[src/rtl/adpll_acq_sequencer.sv]
// rtl/adpll_acq_sequencer.sv - ADPLL acquisition and lock sequencer
//
// Purpose: runs a successive-approximation coarse search on the DCO control
// code, once per reference tick, then hands the code to the loop filter and
// tracks lock. If TRACK runs too long without locking, the search restarts.
//
// Optional feature macro: ADPLL_SEQ_STATS_EN adds relock_cnt_o.
//
// Ports:
//   fpga_clk_i     sole clock
//   reset_i        synchronous active-high reset
//   enable_i       sequencer enable; low forces IDLE
//   ref_clk_i      reference clock, sampled as data
//   error_i        signed phase error, positive means the DCO is slow
//   dco_cc_o       signed coarse DCO code (the loop filter seed in TRACK)
//   cc_override_o  high while the sequencer owns the DCO code
//   loop_en_o      loop filter enable
//   locked_o       lock indicator
//   lock_lost_o    one-cycle pulse when lock drops
//   state_o        current state encoding
//   relock_cnt_o   saturating count of lock losses and timeouts (stats only)
module adpll_acq_sequencer #(
    parameter int unsigned SETTLE_REFS   = 4,
    parameter int unsigned LOCK_THRESH   = 3,
    parameter int unsigned LOCK_COUNT    = 16,
    parameter int unsigned UNLOCK_THRESH = 12,
    parameter int unsigned UNLOCK_COUNT  = 4,
    parameter int unsigned TRACK_TIMEOUT = 1023
) (
    input  logic       fpga_clk_i,
    input  logic       reset_i,
    input  logic       enable_i,
    input  logic       ref_clk_i,
    input  logic [7:0] error_i,
    output logic [4:0] dco_cc_o,
    output logic       cc_override_o,
    output logic       loop_en_o,
    output logic       locked_o,
    output logic       lock_lost_o,
`ifdef ADPLL_SEQ_STATS_EN
    output logic [7:0] relock_cnt_o,
`endif
    output logic [2:0] state_o
);

    localparam logic [2:0] ST_IDLE         = 3'd0;
    localparam logic [2:0] ST_SETTLE       = 3'd1;
    localparam logic [2:0] ST_COARSE       = 3'd2;
    localparam logic [2:0] ST_SETTLE_FINAL = 3'd3;
    localparam logic [2:0] ST_TRACK        = 3'd4;
    localparam logic [2:0] ST_LOCKED       = 3'd5;

    // Reference synchroniser and rising-edge detect
    logic ref_meta, ref_sync, ref_dly;
    logic tick;
    assign tick = ref_sync & ~ref_dly;

    // Magnitude of the error; -128 has no positive 8-bit twin, so clamp it
    logic [7:0] err_abs;
    always_comb begin
        if (error_i == 8'h80)
            err_abs = 8'd127;
        else if (error_i[7])
            err_abs = -error_i;
        else
            err_abs = error_i;
    end

    logic       err_good, err_bad;
    assign err_good = (err_abs <= 8'(LOCK_THRESH));
    assign err_bad  = (err_abs >  8'(UNLOCK_THRESH));

    logic [2:0] state, state_nxt;
    logic [3:0] step, step_nxt;
    logic [4:0] cc_nxt;
    logic [7:0] settle_cnt, settle_nxt;
    logic [7:0] lock_cnt, lock_nxt;
    logic [7:0] exc_cnt, exc_nxt;
    logic [9:0] to_cnt, to_nxt;
    logic       lost_evt, timeout_evt;
    logic       override_nxt, loop_en_nxt, locked_nxt, lock_lost_nxt;

    assign state_o = state;

    // State and datapath register
    always_ff @(posedge fpga_clk_i) begin
        if (reset_i) begin
            ref_meta      <= 1'b0;
            ref_sync      <= 1'b0;
            ref_dly       <= 1'b0;
            state         <= ST_IDLE;
            step          <= 4'd8;
            dco_cc_o      <= 5'd0;
            settle_cnt    <= 8'd0;
            lock_cnt      <= 8'd0;
            exc_cnt       <= 8'd0;
            to_cnt        <= 10'd0;
            cc_override_o <= 1'b1;
            loop_en_o     <= 1'b0;
            locked_o      <= 1'b0;
            lock_lost_o   <= 1'b0;
        end else begin
            ref_meta      <= ref_clk_i;
            ref_sync      <= ref_meta;
            ref_dly       <= ref_sync;
            state         <= state_nxt;
            step          <= step_nxt;
            dco_cc_o      <= cc_nxt;
            settle_cnt    <= settle_nxt;
            lock_cnt      <= lock_nxt;
            exc_cnt       <= exc_nxt;
            to_cnt        <= to_nxt;
            cc_override_o <= override_nxt;
            loop_en_o     <= loop_en_nxt;
            locked_o      <= locked_nxt;
            lock_lost_o   <= lock_lost_nxt;
        end
    end

    // Next-state and datapath update
    always_comb begin
        state_nxt   = state;
        step_nxt    = step;
        cc_nxt      = dco_cc_o;
        settle_nxt  = settle_cnt;
        lock_nxt    = lock_cnt;
        exc_nxt     = exc_cnt;
        to_nxt      = to_cnt;
        lost_evt    = 1'b0;
        timeout_evt = 1'b0;

        case (state)
            ST_IDLE: begin
                cc_nxt   = 5'd0;
                step_nxt = 4'd8;
                if (enable_i)
                    state_nxt = ST_SETTLE;
            end
            ST_SETTLE, ST_SETTLE_FINAL: begin
                if (tick) begin
                    if (settle_cnt == 8'(SETTLE_REFS - 1))
                        state_nxt = (state == ST_SETTLE) ? ST_COARSE : ST_TRACK;
                    else
                        settle_nxt = settle_cnt + 8'd1;
                end
            end
            ST_COARSE: begin
                if (tick) begin
                    if ($signed(error_i) > 0)
                        cc_nxt = dco_cc_o + {1'b0, step};
                    else if ($signed(error_i) < 0)
                        cc_nxt = dco_cc_o - {1'b0, step};
                    step_nxt  = step >> 1;
                    state_nxt = (step == 4'd1) ? ST_SETTLE_FINAL : ST_SETTLE;
                end
            end
            ST_TRACK: begin
                if (tick) begin
                    to_nxt   = to_cnt + 10'd1;
                    lock_nxt = err_good ? lock_cnt + 8'd1 : 8'd0;
                    if (err_good && lock_cnt == 8'(LOCK_COUNT - 1)) begin
                        state_nxt = ST_LOCKED;
                    end else if (to_cnt == 10'(TRACK_TIMEOUT - 1)) begin
                        // Give up on this code and restart the coarse search
                        state_nxt   = ST_SETTLE;
                        cc_nxt      = 5'd0;
                        step_nxt    = 4'd8;
                        timeout_evt = 1'b1;
                    end
                end
            end
            ST_LOCKED: begin
                if (tick) begin
                    if (err_bad) begin
                        if (exc_cnt == 8'(UNLOCK_COUNT - 1)) begin
                            state_nxt = ST_TRACK;
                            lost_evt  = 1'b1;
                        end else begin
                            exc_nxt = exc_cnt + 8'd1;
                        end
                    end else begin
                        exc_nxt = 8'd0;
                    end
                end
            end
            default: state_nxt = ST_IDLE;
        endcase

        // Every state entry starts its counters from zero
        if (state_nxt != state) begin
            settle_nxt = 8'd0;
            lock_nxt   = 8'd0;
            exc_nxt    = 8'd0;
            to_nxt     = 10'd0;
        end

        // Disable overrides everything, including a coincident tick
        if (!enable_i) begin
            state_nxt   = ST_IDLE;
            step_nxt    = 4'd8;
            cc_nxt      = 5'd0;
            settle_nxt  = 8'd0;
            lock_nxt    = 8'd0;
            exc_nxt     = 8'd0;
            to_nxt      = 10'd0;
            lost_evt    = 1'b0;
            timeout_evt = 1'b0;
        end
    end

    // Registered control outputs, derived from the state being entered
    always_comb begin
        override_nxt  = 1'b1;
        loop_en_nxt   = 1'b0;
        locked_nxt    = 1'b0;
        lock_lost_nxt = lost_evt;
        if (state_nxt == ST_TRACK || state_nxt == ST_LOCKED) begin
            override_nxt = 1'b0;
            loop_en_nxt  = 1'b1;
        end
        if (state_nxt == ST_LOCKED)
            locked_nxt = 1'b1;
    end

`ifdef ADPLL_SEQ_STATS_EN
    // Survives enable_i; only reset_i clears it
    always_ff @(posedge fpga_clk_i) begin
        if (reset_i)
            relock_cnt_o <= 8'd0;
        else if ((lost_evt || timeout_evt) && relock_cnt_o != 8'hFF)
            relock_cnt_o <= relock_cnt_o + 8'd1;
    end
`else
    logic unused_stats;
    assign unused_stats = timeout_evt;
`endif

endmodule

[config.mk]
export PLATFORM = asap7
export DESIGN_NAME = adpll_acq_sequencer
export DESIGN_NICKNAME = d
export VERILOG_FILES = /design/src/rtl/adpll_acq_sequencer.sv
export SDC_FILE = /design/constraint.sdc
export NUM_CORES = 1
export LEC_CHECK = 0
export BUFFER_PORTS_ARGS = -buffer_cell BUFx2_ASAP7_75t_R
export CAP_MARGIN = 10
export CORE_AREA = 3 3 11.3 11.5
export CORNER = BC
export CTS_CLUSTER_DIAMETER = 15
export DETAILED_ROUTE_END_ITERATION = 8
export DIE_AREA = 0 0 14.3 14.5
export PLACE_DENSITY = 0.78
export SLEW_MARGIN = 20
export SYNTH_ARGS = -nofsm -noshare
export SYNTH_HDL_FRONTEND = slang
export SYNTH_SLANG_ARGS = --single-unit
[constraint.sdc]
# times in ps, capacitances in fF
create_clock -name fpga_clk_i -period 405 [get_ports fpga_clk_i]
set_input_delay 20.25 -clock fpga_clk_i [delete_from_list [all_inputs] [get_ports fpga_clk_i]]
set_output_delay 20.25 -clock fpga_clk_i [all_outputs]
set_load 2 [all_outputs]
# After elaboration in Yosys (flattened, before gate mapping)
# Index checks and enable logic that the tools add are counted.
[word_totals]
input_bits = 12
wordCells = 100
out_inout_bits = 12
regBits = 53
[op_classes]
reduce_logical = 13
bitwise = 7
eq_ne = 20
add_sub_neg = 7
muxes = 35
order_cmp = 4
[op_table]
columns = ["op", "n"]
rows = [
  ["2-to-1 mux 8 bit", 5],
  ["2-to-1 mux 3 bit", 12],
  ["2-to-1 mux 5 bit", 6],
  ["adder 8 x 1 -> 8 bit, second input constant", 3],
  ["equality test 8 x 2 -> 1 bit, second input constant", 2],
  ["2-to-1 mux 4 bit", 4],
  ["case mux 3 bit (5 select lines)", 1],
  ["case mux 5 bit (3 select lines)", 1],
  ["equality test 3 bit, second input constant", 4],
  ["case mux 4 bit (3 select lines)", 1],
  ["adder 10 x 1 -> 10 bit, second input constant", 1],
  ["equality test 10 bit, second input constant", 1],
  ["!= test 2 bit, second input constant", 5],
  ["equality test 8 x 4 -> 1 bit, second input constant", 1],
  ["equality test 8 bit, second input constant", 1],
  ["> comparator 8 x 1 -> 1 bit, second input constant", 1],
  ["> comparator 8 x 4 -> 1 bit, second input constant", 1],
  ["<= comparator 8 x 2 -> 1 bit, second input constant", 1],
  ["< comparator 8 x 1 -> 1 bit, second input constant", 1],
  ["negator 8 bit", 1],
  ["equality test 3 x 2 -> 1 bit, second input constant", 2],
  ["NOT 1 bit", 6],
  ["AND reduction 3 bit", 2],
  ["AND reduction 6 bit", 1],
  ["18 further kinds", 22],
]

# Depth between registers and ports, before layout
# Gate-level depths: netlist (run 1).
[depth]
ltp_word = 12
mapped_depth = 12
depth_no_buf = 12

# Worst setup path after synthesis (run 1)
# No wires, ideal clock.
[synth_timing]
path_type = "input port to flip-flop"
startpoint = "input port error_i[0]"
endpoint = "register dco_cc_o[4]"
arrival_ps = 255.5
path_stages = 12
setup_ps = 15.0
setup_slack_ps = 134.4
cell_sequence = "OR4x2 -> OAI21x1 -> OR2x2 -> XNOR2x2 -> FAx1 -> FAx1 -> INVx1 -> FAx1 -> XNOR2x2 -> OR2x2 -> AOI21x1 -> OA21x2"
[synth_via]
elab_chain_cells = 7
[synth_rtl]
columns = ["item", "line", "text"]
rows = [
  ["from (decl)", "34", "input logic [7:0] error_i,"],
  ["negator 8 bit", "64", "err_abs = -error_i;"],
  ["2-to-1 mux 8 bit", "63", "else if (error_i[7])"],
  ["2-to-1 mux 8 bit", "61", "if (error_i == 8'h80)"],
  ["<= comparator 8 x 2 -> 1 bit", "70", "assign err_good = (err_abs <= 8'(LOCK_THRESH));"],
  ["logical AND 1 bit", "161", "if (err_good && lock_cnt == 8'(LOCK_COUNT - 1)) begin"],
  ["!= test 2 bit (no line)", "--", ""],
  ["AND reduction 6 bit (no line)", "--", ""],
  ["to (signal assigned)", "108", "dco_cc_o <= cc_nxt;"],
  ["to (decl)", "35", "output logic [4:0] dco_cc_o,"],
]
# Several ways; a longest one is shown, not always the timed one. The select of a mux whose other input is x is not followed.
# A chain may end at the register's enable or synchronous reset.

# Worst setup path after layout (run 1)
[layout_timing]
startpoint = "register ref_sync"
endpoint = "register exc_cnt[0]"
[layout_via]
elab_chain_cells = 5
[layout_rtl]
columns = ["item", "line", "text"]
rows = [
  ["from (decl)", "54", "logic ref_meta, ref_sync, ref_dly;"],
  ["from (signal assigned)", "104", "ref_sync <= ref_meta;"],
  ["AND 1 bit (*)", "56", "assign tick = ref_sync & ~ref_dly;"],
  ["2-to-1 mux 3 bit (on tied branches)", "--", ""],
  ["case mux 3 bit (5 select lines)", "132", "case (state)"],
  ["!= test 3 bit", "190", "if (state_nxt != state) begin"],
  ["OR reduction 3 bit (no line)", "--", ""],
  ["to (signal assigned)", "111", "exc_cnt <= exc_nxt;"],
  ["to (decl)", "78", "logic [7:0] exc_cnt, exc_nxt;"],
]
# Every way passes the cells marked *; elsewhere a longest branch is shown, timed or not.

==> results of run 1 <==
==> worst max-delay path by stage <==
stage | endpoint | depth (start not counted) | slack (ps)
after floorplan | dco_cc_o[4] | 12 | 134
after global placement | dco_cc_o[4] | 13 | 116
after detailed placement | dco_cc_o[4] | 13 | 111
after CTS | exc_cnt[0] | 7 | 123
after global routing | exc_cnt[0] | 7 | 111
final | exc_cnt[0] | 7 | 120
==> placed cells by master, fill, tap and decap left out, types with 15 or more instances in the layout <==
master and count:
AND2x2 18, AND3x1 24, BUFx2 32, DFFHQNx1 52
INVx1 30, NAND2x1 22, NOR2x1 17, OA21x2 15
OR2x2 17, OR3x1 17
==> layout make-up <==
cell class / instances / share of cell area
clock buffers: 5 / 0.008398
clock inverters: 1 / 0.001680
inverters: 30 / 0.03023
multi-input cells: 219 / 0.5247
flip-flops and latches: 52 / 0.3493
well taps: 60 / 0.04031
repair buffers: 27 / 0.04535
==> registers in the layout, summed over array words and instances (netlist names) <==
signal         cells
lock_cnt           8
to_cnt            10
ref_meta           1
dco_cc_o           5
lock_lost_o        1
ref_dly            1
locked_o           1
settle_cnt         8
exc_cnt            8
step               4
state_o            2
loop_en_o          1
ref_sync           1
cc_override_o      1
==> logic make-up (layout without fill, tap and decap cells) <==
logic type	Yosys count	count (layout)	synth area share
flops	52	52	0.3761
fa+ha+maj	3	3	0.01519
buf+inv	41	63	0.05895
xor+xnor	16	16	0.06365
simple gates	150	150	0.3490
compound gates	50	50	0.1371
==> repair_timing <==
action	CTS	global route
setup endpoints to repair	0	0
hold buffers	4	0
hold endpoints to repair	3	0
==> metrics by stage <==
stage / worst slack (ps) / cells / power (mW) / hold WS, ps / instance area [um^2]
floorplan: 134.4 / 312 / 0.2177 / 15.46 / 40.31
global placement: 116.2 / 384 / 0.2210 / 30.52 / 42.68
detailed placement: 111.4 / 384 / 0.2211 / 30.44 / 42.68
CTS: 123.5 / 394 / 0.2926 / 4.981 / 43.40
global route: 110.5 / 394 / 0.2985 / 4.247 / 43.40
finish: 120.1 / 394 / 0.2904 / 5.802 / 43.40
==> critical path, cell delays in order (launching register included) <==
cell and delay, ps:
DFFHQNx1 44, INVx1 13, NAND2x1 27, OR3x1 53, OAI22x1 19, AOI21x1 11, OA211x2 56, OA211x2 50
==> metal layers <==
metal | vias up | track usage
M7 | - | 0
M5 | 0 | 0.007504
M6 | 0 | 0
M2 | 1430 | 0.09416
M3 | 78 | 0.07473
M4 | 12 | 0.01457
M1 | 1106 | -
==> power by group <==
part / total [mW] / switching, mW / leakage (nW) / internal [mW]
Clock: 0.0760 / 0.0576 / 0.266 / 0.0184
Combinational: 0.0209 / 0.0126 / 18.3 / 0.00828
Sequential: 0.194 / 0.000651 / 8.49 / 0.193
Total: 0.290 / 0.0708 / 27.0 / 0.220
==> results.md, run 1 <==
* Most frequent cells after synthesis: 52 x DFFHQNx1, 30 x INVx1, 24 x AND3x1
* TNS Setup at 0 ps
* Core Footprint at roughly 67 um^2
* Initial Util at 0.6024
* DRC at 0
* Synth cell types at 34
* Die X at between 10 and 15 um
* First-pass DRT Iterations at 3
* Vias in the first global route at between 2k and 3k
* Worst Path Arrival at about 330 ps
* DR vias at 2626
* Largest net degree at the start of global routing at 35
* Post-DRT Antenna Nets at 0
* Reg2reg path depth at 7
* Sequential area share after synthesis at 0.3761
* M4 WL post-DR at 45 um
* Routed wl M3 at approximately 300 um
* FP Rows at 30
* Die Y at approximately 15 um
* Resized Gates After CTS at 0
* Top routing layer used: M5
* Shortest period the worst path allows at 284.9 ps
* Top Ports at 24
* Top-count cell post-synth: DFFHQNx1
* Number of max-cap violations at 0
* Reg area at approximately 15 um^2
* Leak at around 27 nW
* Post-DP HPWL at approximately 500 um
* Synthesized area per cell at around 0.13 um^2
* Final core occ at 0.6486
* Crit path from: ref_sync
* DR WL/cell at ~1.7 um
* Status: complete, no violations
* Clk slew on worst S/H paths at about 33 ps
* Worst VDD drop at ~2.0 mV
* WS Path Type: register to register
* Fillers at 360
* Worst Hold End: ref_dly
* IO Port Bufs at 23
* Period utilization at 0.7035
* Final setup viols at 0
* Setup Skew at around 5.1 ps
* CP Launch Type: register
* Crit path max fanout at 34
* WL final at between 600 and 700 um
* Slew @ Worst Pin at around 94 ps
* Syn nets at approximately 330
* GRT Util Overall at 0.03955
* Synth-to-layout area growth at 7.667%
* Slew Viols, Final at 0
* CTS tree: done
* Ys flop type: DFFHQNx1
* Main area contributors after synthesis: DFFHQNx1 38%, AND3x1 5.2%, NAND2x1 4.8%, XOR2x2 4.4%, AND2x2 3.9%
* Critical path required time at 446 ps
* Fmax at between 3000 and 4000 MHz
* Register bit total from synthesis at 52
* Area of the multi-input gates at 22.77 um^2
* Die ar. at 207.4 um^2
* Synth async-reset ratio at 0
* CP endpoint kind: register
* M2 Wirelength at 294 um
* Total CTS buffers at 5
* Starting DRT DRC Count at 45
* Reg2Reg Launch Point: ref_sync
* Hold depth at 4
* First-pass GRT wire length at 1119 um
* Overflow after GRT at 0
* Ant diodes at 0
* Routability Congestion at approximately 0.55
* Hold violation count in the final report at 0
* Worst-Skew Late Latency at roughly 42 ps
* Vias per std cell at 6.665
* Hold wc startpoint: reset_i
* Share of the synthesized area in the top cell type at 0.3761
* Root buffer cell: BUFx2
* Reg2reg end: exc_cnt[0]
* Synth area leader: DFFHQNx1
* Layout cell share with drive strength beyond 1 at 0.3293
* Syn Inst Count at 312
* RSZ-0062 raised after global routing: false
* Longest Clk Path Bufs at 2
* Worst reg-to-reg setup slack at roughly 120 ps
* Final #Nets at 350
* Post-CTS Setup Inserts at 0
* Slew headroom at 0.7065
* PwrDens at approximately 6700 nW/um^2
* H-tree depth at 2
* Clock sink total at 52
* YS warnings at 1
* Post-Syn Area at slightly above 40 um^2
* Hold crit path type: input port to register
No activity file was read; power rests on OpenSTA's default activity.
==> inputs of run 2 (changes only) <==
--- a/config.mk
+++ b/config.mk
@@ -5,14 +5,15 @@
 export SDC_FILE = /design/constraint.sdc
 export NUM_CORES = 1
 export LEC_CHECK = 0
+export ABC_AREA = 1
 export BUFFER_PORTS_ARGS = -buffer_cell BUFx2_ASAP7_75t_R
 export CAP_MARGIN = 10
-export CORE_AREA = 3 3 11.3 11.5
+export CORE_AREA = 3 3 12.3 12.5
 export CORNER = BC
 export CTS_CLUSTER_DIAMETER = 15
 export DETAILED_ROUTE_END_ITERATION = 8
-export DIE_AREA = 0 0 14.3 14.5
-export PLACE_DENSITY = 0.78
+export DIE_AREA = 0 0 15.3 15.5
+export PLACE_DENSITY = 0.76
 export SLEW_MARGIN = 20
 export SYNTH_ARGS = -nofsm -noshare
 export SYNTH_HDL_FRONTEND = slang
==> constraint.sdc (replaced) <==
# times in ps, capacitances in fF
create_clock -name fpga_clk_i -period 295 [get_ports fpga_clk_i]
set_input_delay 14.75 -clock fpga_clk_i [delete_from_list [all_inputs] [get_ports fpga_clk_i]]
set_output_delay 14.75 -clock fpga_clk_i [all_outputs]
set_load 2 [all_outputs]
==> run 2 against run 1 <==
Sequential cell count stayed put. Critical path depth is 6 higher. Core utilization shrank 1.0 points. First-iteration DRC count is 60% higher. Critical endpoint is now dco_cc_o[4]. Non-clock buffer count rose by 7. Clock skew grew 0.37 ps. Critical path type unchanged. Highest routed layer unchanged. Hold slack better by 6.7 ps. Wire length grew 8.3%. Cell count grew 27%. Sequential power up 37%. Combinational power grew 120%.
==> results.md, run 2 <==
* Status: complete, no violations
* Resized Gates After CTS at 0 (unchanged)
* YS warnings at 1 (unchanged)
* Max FFs per register at 10 (unchanged)
* Leak at 33.40 nW (+24%)
* DR WL/cell at 1.410 um (-15%)
* Max incr delay on CP at 50 ps (-6 ps)
* PwrDens at 8191 nW/um^2 (+22%)
* CP endpoint kind: register
* Ys flop type: DFFHQNx1
* Worst Path Arrival at 302 ps (-24 ps)
* Period utilization at 0.9157 (+0.2121)
* Hold crit path type: input port to register
* CTS tree: done
* Worst-Skew Late Latency at 42 ps (about the same)
* Synth-to-layout area growth at 8.511%
* Post-DP HPWL at 572.2 um (+12%)
* First-pass DRT Iterations at 2 (-1)
* Root buffer cell: BUFx2
* Most common cell after layout, fill and taps aside: INVx1
* Longest Clk Path Bufs at 2 (unchanged)
* Vias in the first global route at 2909 (+16%)
* Die X at 15.30 um (+7.0%)
* Critical-path top delay cell: DFFHQNx1
* Hold violation count in the final report at 0 (unchanged)
* Top-count cell post-synth: INVx1
* Starting DRT DRC Count at 72 (+60%)
* Syn Inst Count at 397 (+27%)
* Commonest non-fill, non-tap cells in the layout: 65 x INVx1, 52 x DFFHQNx1, 40 x NAND2x1
* Final #Nets at 447 (+28%)
* Worst VDD drop at 2.684 mV (+31%)
* M2 Wirelength at 312 um (+6.1%)
* Slew Viols, Final at 0 (unchanged)
* Crit path max fanout at 4 (-88%)
* Clock sink total at 52 (unchanged)
* Most frequent cells after synthesis: 65 x INVx1, 52 x DFFHQNx1, 40 x NAND2x1
* WL final at 705 um (+8.3%)
* Register bit total from synthesis at 52 (unchanged)
* Final worst slack at 24.88 ps (-95.19 ps)
* Synth async-reset ratio at 0 (unchanged)
* Initial Util at 0.5881 (-0.01434)
* Most flop-heavy register: to_cnt
* Number of max-cap violations at 0 (unchanged)
* Slew headroom at 0.7185 (+0.01194)
* Die Y at 15.50 um (+6.9%)
* Ant diodes at 0 (unchanged)
* Post-Syn Area at 49.85 um^2 (+24%)
* Vias per std cell at 6.056 (-9.1%)
* TNS Setup at 0 ps (unchanged)
* WS Path Type: register to register
* Slew @ Worst Pin at 90.09 ps (-3.821 ps)
* Top Ports at 24 (unchanged)
* H-tree depth at 2 (unchanged)
* Main area contributors after synthesis: DFFHQNx1 30%, NOR2x2 9.7%, NAND2x1 7.0%, NOR2x1 6.3%, INVx1 5.7%
* Core Footprint at 84.77 um^2 (+27%)
* Final setup viols at 0 (unchanged)
* Critical path required time at 327 ps (-119 ps)
* M4 WL post-DR at 30 um (-33%)
* RSZ-0062 raised after global routing: false
* Post-DRT Antenna Nets at 0 (unchanged)
* Layout cell share with drive strength beyond 1 at 0.3032 (-0.02610)
* CP Launch Type: register
* Routed wl M3 at 344 um (+14%)
* Shortest period the worst path allows at 270.1 ps (-14.81 ps)
* Clk slew on worst S/H paths at 33 ps (about the same)
* Setup Skew at 5.521 ps (+0.3738 ps)
* Synthesized area per cell at 0.1256 um^2 (-2.8%)
* Synth area leader: DFFHQNx1
* Largest net degree at the start of global routing at 19 (-46%)
* Die ar. at 237.2 um^2 (+14%)
* Synth cell types at 30 (-12%)
* Worst path cell trace: AND2x2 -> NOR2x1 -> OA21x2 -> AOI21x1 -> FAx1 -> FAx1 -> INVx1 -> FAx1 -> XOR2x2 -> AO21x1 -> AOI21x1 -> NAND2x1 -> AOI21x1
* First-pass GRT wire length at 1235 um (+10%)
* Overflow after GRT at 0 (unchanged)
* Fmax at 3702 MHz (+5.5%)
* IO Port Bufs at 23 (unchanged)
* Placed cell count at 486 (+27%)
* DRC at 0 (unchanged)
* Layout Cells excl Fill at 500 (+27%)
* Share of the synthesized area in the top cell type at 0.3042 (-0.07195)
* Total CTS buffers at 5 (unchanged)
* Pre-CTS setup slack at 7.081 ps (-104.3 ps)
* Routability Congestion at 0.5171 (-5.2%)
* FP Rows at 34 (+13%)
* Total power at 0.4431 mW (+53%)
* GRT Util Overall at 0.03752 (-0.002032)
* DR vias at 3028 (+15%)
* Syn nets at 412 (+26%)
* Sequential area share after synthesis at 0.3042 (-0.07195)
==> run 2: cell type report <==
type,count,area [um^2]
multi-input combinational,269,30.52
tap,68,1.983
timing repair buffer,34,2.595
fill,473,30.68
sequential,52,15.16
inverter,70,3.164
clock buffer,7,0.6707
==> run 2: what timing repair did <==
action                                 CTS  global route
setup endpoints to repair                0             0
endpoints found under the hold margin    3             1
setup buffers                            0             0
hold buffers                             6             1
==> run 2: through the flow <==
step	cell area, um^2	util	hold WS (ps)
global route	54.09	0.6381	11.37
global placement	52.91	0.6242	26.92
detailed placement	52.91	0.6242	27.43
CTS	54.02	0.6373	1.744
finish	54.09	0.6381	12.47
floorplan	49.85	-	9.956
==> run 2: per-layer routing <==
metal,global-route usage,vias up,share of wire
M7,0,-,0
M6,0,0,0
M5,0.009273,0,0.026
M4,0.009546,16,0.043
M3,0.07417,73,0.49
M2,0.08797,1623,0.44
M1,-,1316,-
==> run 2: path summary, 6_finish.rpt <==
path | cells past startpoint | slack, ps | endpoint | start
worst min register to register | 1 | 32 | ref_sync | ref_meta
worst max register to register | 13 | 25 | dco_cc_o[4] | step[1]
worst min-delay path | 5 | 12 | step[3] | enable_i
worst max-delay path | 13 | 25 | dco_cc_o[4] | step[1]
==> run 2: cells by family (layout without fill, tap and decap cells) <==
| logic type | Yosys count | count (layout) | synth area share |
|---|---|---|---|
| flip-flops | 52 | 52 | 0.3042 |
| AO/OA/AOI/OAI | 79 | 79 | 0.1772 |
| XOR/XNOR | 22 | 22 | 0.07078 |
| AND/OR/NAND/NOR | 165 | 165 | 0.3519 |
| adder cells (fa/ha/maj) | 3 | 3 | 0.01228 |
| buffers and inverters | 76 | 111 | 0.08365 |
==> run 2: worst max-delay path, delay by kind of cell (launching register included) <==
kind	cells	cell delay, ps
xor gates and xnor gates	1	26
adders and majority gates	3	62
DFF	1	50
and+or+nand+nor	3	43
buffers and inverters	1	14
AOI/OAI and AO/OA	5	64
==> run 2: where the power goes <==
part / total [mW] / switching [mW] / internal [mW] / leakage, nW
Sequential: 0.266 / 0.000899 / 0.265 / 8.49
Clock: 0.131 / 0.0808 / 0.0505 / 0.489
Combinational: 0.0461 / 0.0309 / 0.0151 / 24.4
Total: 0.443 / 0.113 / 0.330 / 33.4
==> inputs of run 3 (changes only) <==
==> constraint.sdc (replaced) <==
# times in ps, capacitances in fF
create_clock -name fpga_clk_i -period 290 [get_ports fpga_clk_i]
set_input_delay 14.5 -clock fpga_clk_i [delete_from_list [all_inputs] [get_ports fpga_clk_i]]
set_output_delay 14.5 -clock fpga_clk_i [all_outputs]
set_load 10 [all_outputs]
==> run 3 against run 2 <==
Non-clock buffer count down 1. Register-to-register slack worse by 6 ps. Clock skew down 1.1 ps. Wire length up 1.3%. Clock-buffer cell count down 2. Clock power down 17%. Sequential cell count unchanged. Sequential share of layout area up 0.15 points. Fmax down 0.27%. Highest routed layer unchanged. Critical path depth unchanged.
==> results.md, run 3 (same netlist as run 2, synthesis figures left out) <==
* DRC at 0 (unchanged)
* Vias in the first global route at 3004 (+3.3%)
* Routed wl M3 at 353 um (+2.6%)
* Final setup viols at 0 (unchanged)
* Root buffer cell: BUFx2
* Reg2Reg Launch Point: step[1]
* Pre-CTS setup slack at 7.304 ps (+0.2229 ps)
* Hold crit path type: input port to register
* Largest net degree at the start of global routing at 22 (+3)
* Int Power at 0.3101 mW (-6.1%)
* Die X at 15.30 um (unchanged)
* Worst Path Arrival at 303 ps (about the same)
* Critical-path top delay cell: DFFHQNx1
* IO Port Bufs at 23 (unchanged)
* Most flop-heavy register: to_cnt
* Slew headroom at 0.7163 (-0.002175)
* Worst-Skew Late Latency at 42 ps (about the same)
* DR vias at 3026 (-0.066%)
* Clk slew on worst S/H paths at 33 ps (about the same)
* WS Path Type: register to register
* Sequential share of power at 0.634 (+0.034)
* Ant diodes at 0 (unchanged)
* Hold violation count in the final report at 0 (unchanged)
* Layout cell share with drive strength beyond 1 at 0.3000 (-0.003241)
* Final core occ at 0.6347 (-0.003440)
* Reg2reg end: dco_cc_o[4]
* Vias per std cell at 6.076 (+0.34%)
* Sw Ratio at 0.2721 (+0.01794)
* FP Rows at 34 (unchanged)
* Initial Util at 0.5881 (unchanged)
* Die ar. at 237.2 um^2 (unchanged)
* Starting DRT DRC Count at 88 (+22%)
* Layout Cells excl Fill at 498 (-0.40%)
* Final worst slack at 19.16 ps (-5.728 ps)
* P_sw at 0.1160 mW (+3.0%)
* First-pass GRT wire length at 1255 um (+1.6%)
* Core Footprint at 84.77 um^2 (unchanged)
* Period utilization at 0.9339 (+0.01830)
* Reg2reg path depth at 13 (unchanged)
* Placed cell count at 487 (+0.21%)
* PwrDens at 7920 nW/um^2 (-3.3%)
* Resized Gates After CTS at 0 (unchanged)
* Fmax at 3692 MHz (-0.27%)
* Post-DP HPWL at 582.7 um (+1.8%)
* CP endpoint kind: register
* Top Ports at 24 (unchanged)
* CTS tree: done
* Slew @ Worst Pin at 90.78 ps (+0.6958 ps)
* Die Y at 15.50 um (unchanged)
* Number of max-cap violations at 0 (unchanged)
* Synth-to-layout area growth at 7.926%
* WL final at 714 um (+1.3%)
* GRT Util Overall at 0.03806 (+0.0005386)
* Crit path max fanout at 4 (unchanged)
* TNS Setup at 0 ps (unchanged)
* Max incr delay on CP at 50 ps (about the same)
* Combinational Power Share at 0.111 (+0.007)
* Worst reg-to-reg setup slack at 19 ps (-6 ps)
* M4 WL post-DR at 29 um (-3.3%)
* Post-DRT Antenna Nets at 0 (unchanged)
* Critical path required time at 322 ps (-5 ps)
* CP Launch Type: register
* Longest Clk Path Bufs at 2 (unchanged)
* DR WL/cell at 1.434 um (+1.7%)
* Shortest period the worst path allows at 270.8 ps (+0.7279 ps)
* Setup Skew at 4.469 ps (-1.052 ps)
* Crit path from: step[1]
* Worst VDD drop at 2.302 mV (-14%)
* RSZ-0062 raised after global routing: false
* Worst path cell trace: AND2x2 -> NOR2x1 -> OA21x2 -> AOI21x1 -> FAx1 -> FAx1 -> INVx1 -> FAx1 -> XOR2x2 -> AO21x1 -> AOI21x1 -> NAND2x1 -> AOI21x1
* Max FFs per register at 10 (unchanged)
* Most common cell after layout, fill and taps aside: INVx1
* Total CTS buffers at 5 (unchanged)
* Worst Setup EP: dco_cc_o[4]
* Commonest non-fill, non-tap cells in the layout: 65 x INVx1, 52 x DFFHQNx1, 40 x NAND2x1
* H-tree depth at 2 (unchanged)
* First-pass DRT Iterations at 3 (+1)
* Leak at 33.24 nW (-0.47%)
* M2 Wirelength at 314 um (+0.64%)
* Clock sink total at 52 (unchanged)
* Routability Congestion at 0.5199 (+0.54%)
* Overflow after GRT at 0 (unchanged)
* Clock network power share at 0.255 (-0.041)
* Final #Nets at 446 (-0.22%)
* Slew Viols, Final at 0 (unchanged)
* Status: complete, no violations
==> run 3: cell count changes in the layout (fill, tap and decap cells not counted), sizes merged <==
cell	change
BUF	-3
INV	+1
==> run 3: final cells by class <==
| class | count | area [um^2] |
|---|---|---|
| Clock buffer | 5 | 0.3645 |
| Tap cell | 68 | 1.983 |
| Fill cell | 466 | 30.97 |
| Clock inverter | 1 | 0.07290 |
| Sequential cell | 52 | 15.16 |
| Inverter | 70 | 3.164 |
| Multi-Input combinational cell | 269 | 30.52 |
| Timing Repair Buffer | 33 | 2.537 |
==> run 3: worst min-delay path by stage <==
stage          startpoint       end  slack (ps)  depth (start not counted)
2_1_floorplan     reset_i   ref_dly          10                          1
3_3_place_gp    ref_clk_i  ref_meta          27                          3
3_5_place_dp    ref_clk_i  ref_meta          27                          3
4_1_cts          enable_i   step[3]         0.4                          4
5_1_grt          enable_i   step[3]           1                          4
6_report         enable_i   step[3]           1                          4
==> run 3: power groups by stage <==
stage               Sequential [mW]  Combinational (mW)  Clock [mW]
finish                        0.270              0.0472       0.109
global route                  0.270              0.0496       0.117
CTS                           0.270              0.0476       0.111
detailed placement            0.281              0.0460           0
global placement              0.281              0.0457           0
floorplan                     0.281              0.0369           0
==> run 3: through the flow <==
| stage | hold WS [ps] | area, um^2 | total power, mW |
|---|---|---|---|
| floorplan | 9.706 | 49.85 | 0.3177 |
| global placement | 26.66 | 53.00 | 0.3266 |
| detailed placement | 27.07 | 53.00 | 0.3270 |
| CTS | 0.3897 | 53.80 | 0.4290 |
| global route | 1.230 | 53.80 | 0.4372 |
| finish | 1.373 | 53.80 | 0.4261 |
==> run 3: worst max-delay path: cells and delay by family (launching register included) <==
family / cells / cell delay, ps
AO/OA/AOI/OAI: 5 / 65
XOR/XNOR: 1 / 26
adder cells (fa/ha/maj): 3 / 62
buffers and inverters: 1 / 14
flip-flops: 1 / 50
AND/OR/NAND/NOR: 3 / 44
==> run 3: repair_timing <==
action                                  in CTS  in global routing
endpoints found under the hold margin        3                  0
endpoints found under the setup margin       0                  0
setup buffers                                0                  0
hold buffers                                 5                  0
==> run 3: layer usage <==
metal,GRT usage,up-vias,part of all wire
M1,-,1313,-
M4,0.009044,17,0.041
M3,0.07900,73,0.49
M5,0.008611,0,0.022
M6,0,0,0
M7,0,-,0
M2,0.08602,1623,0.44
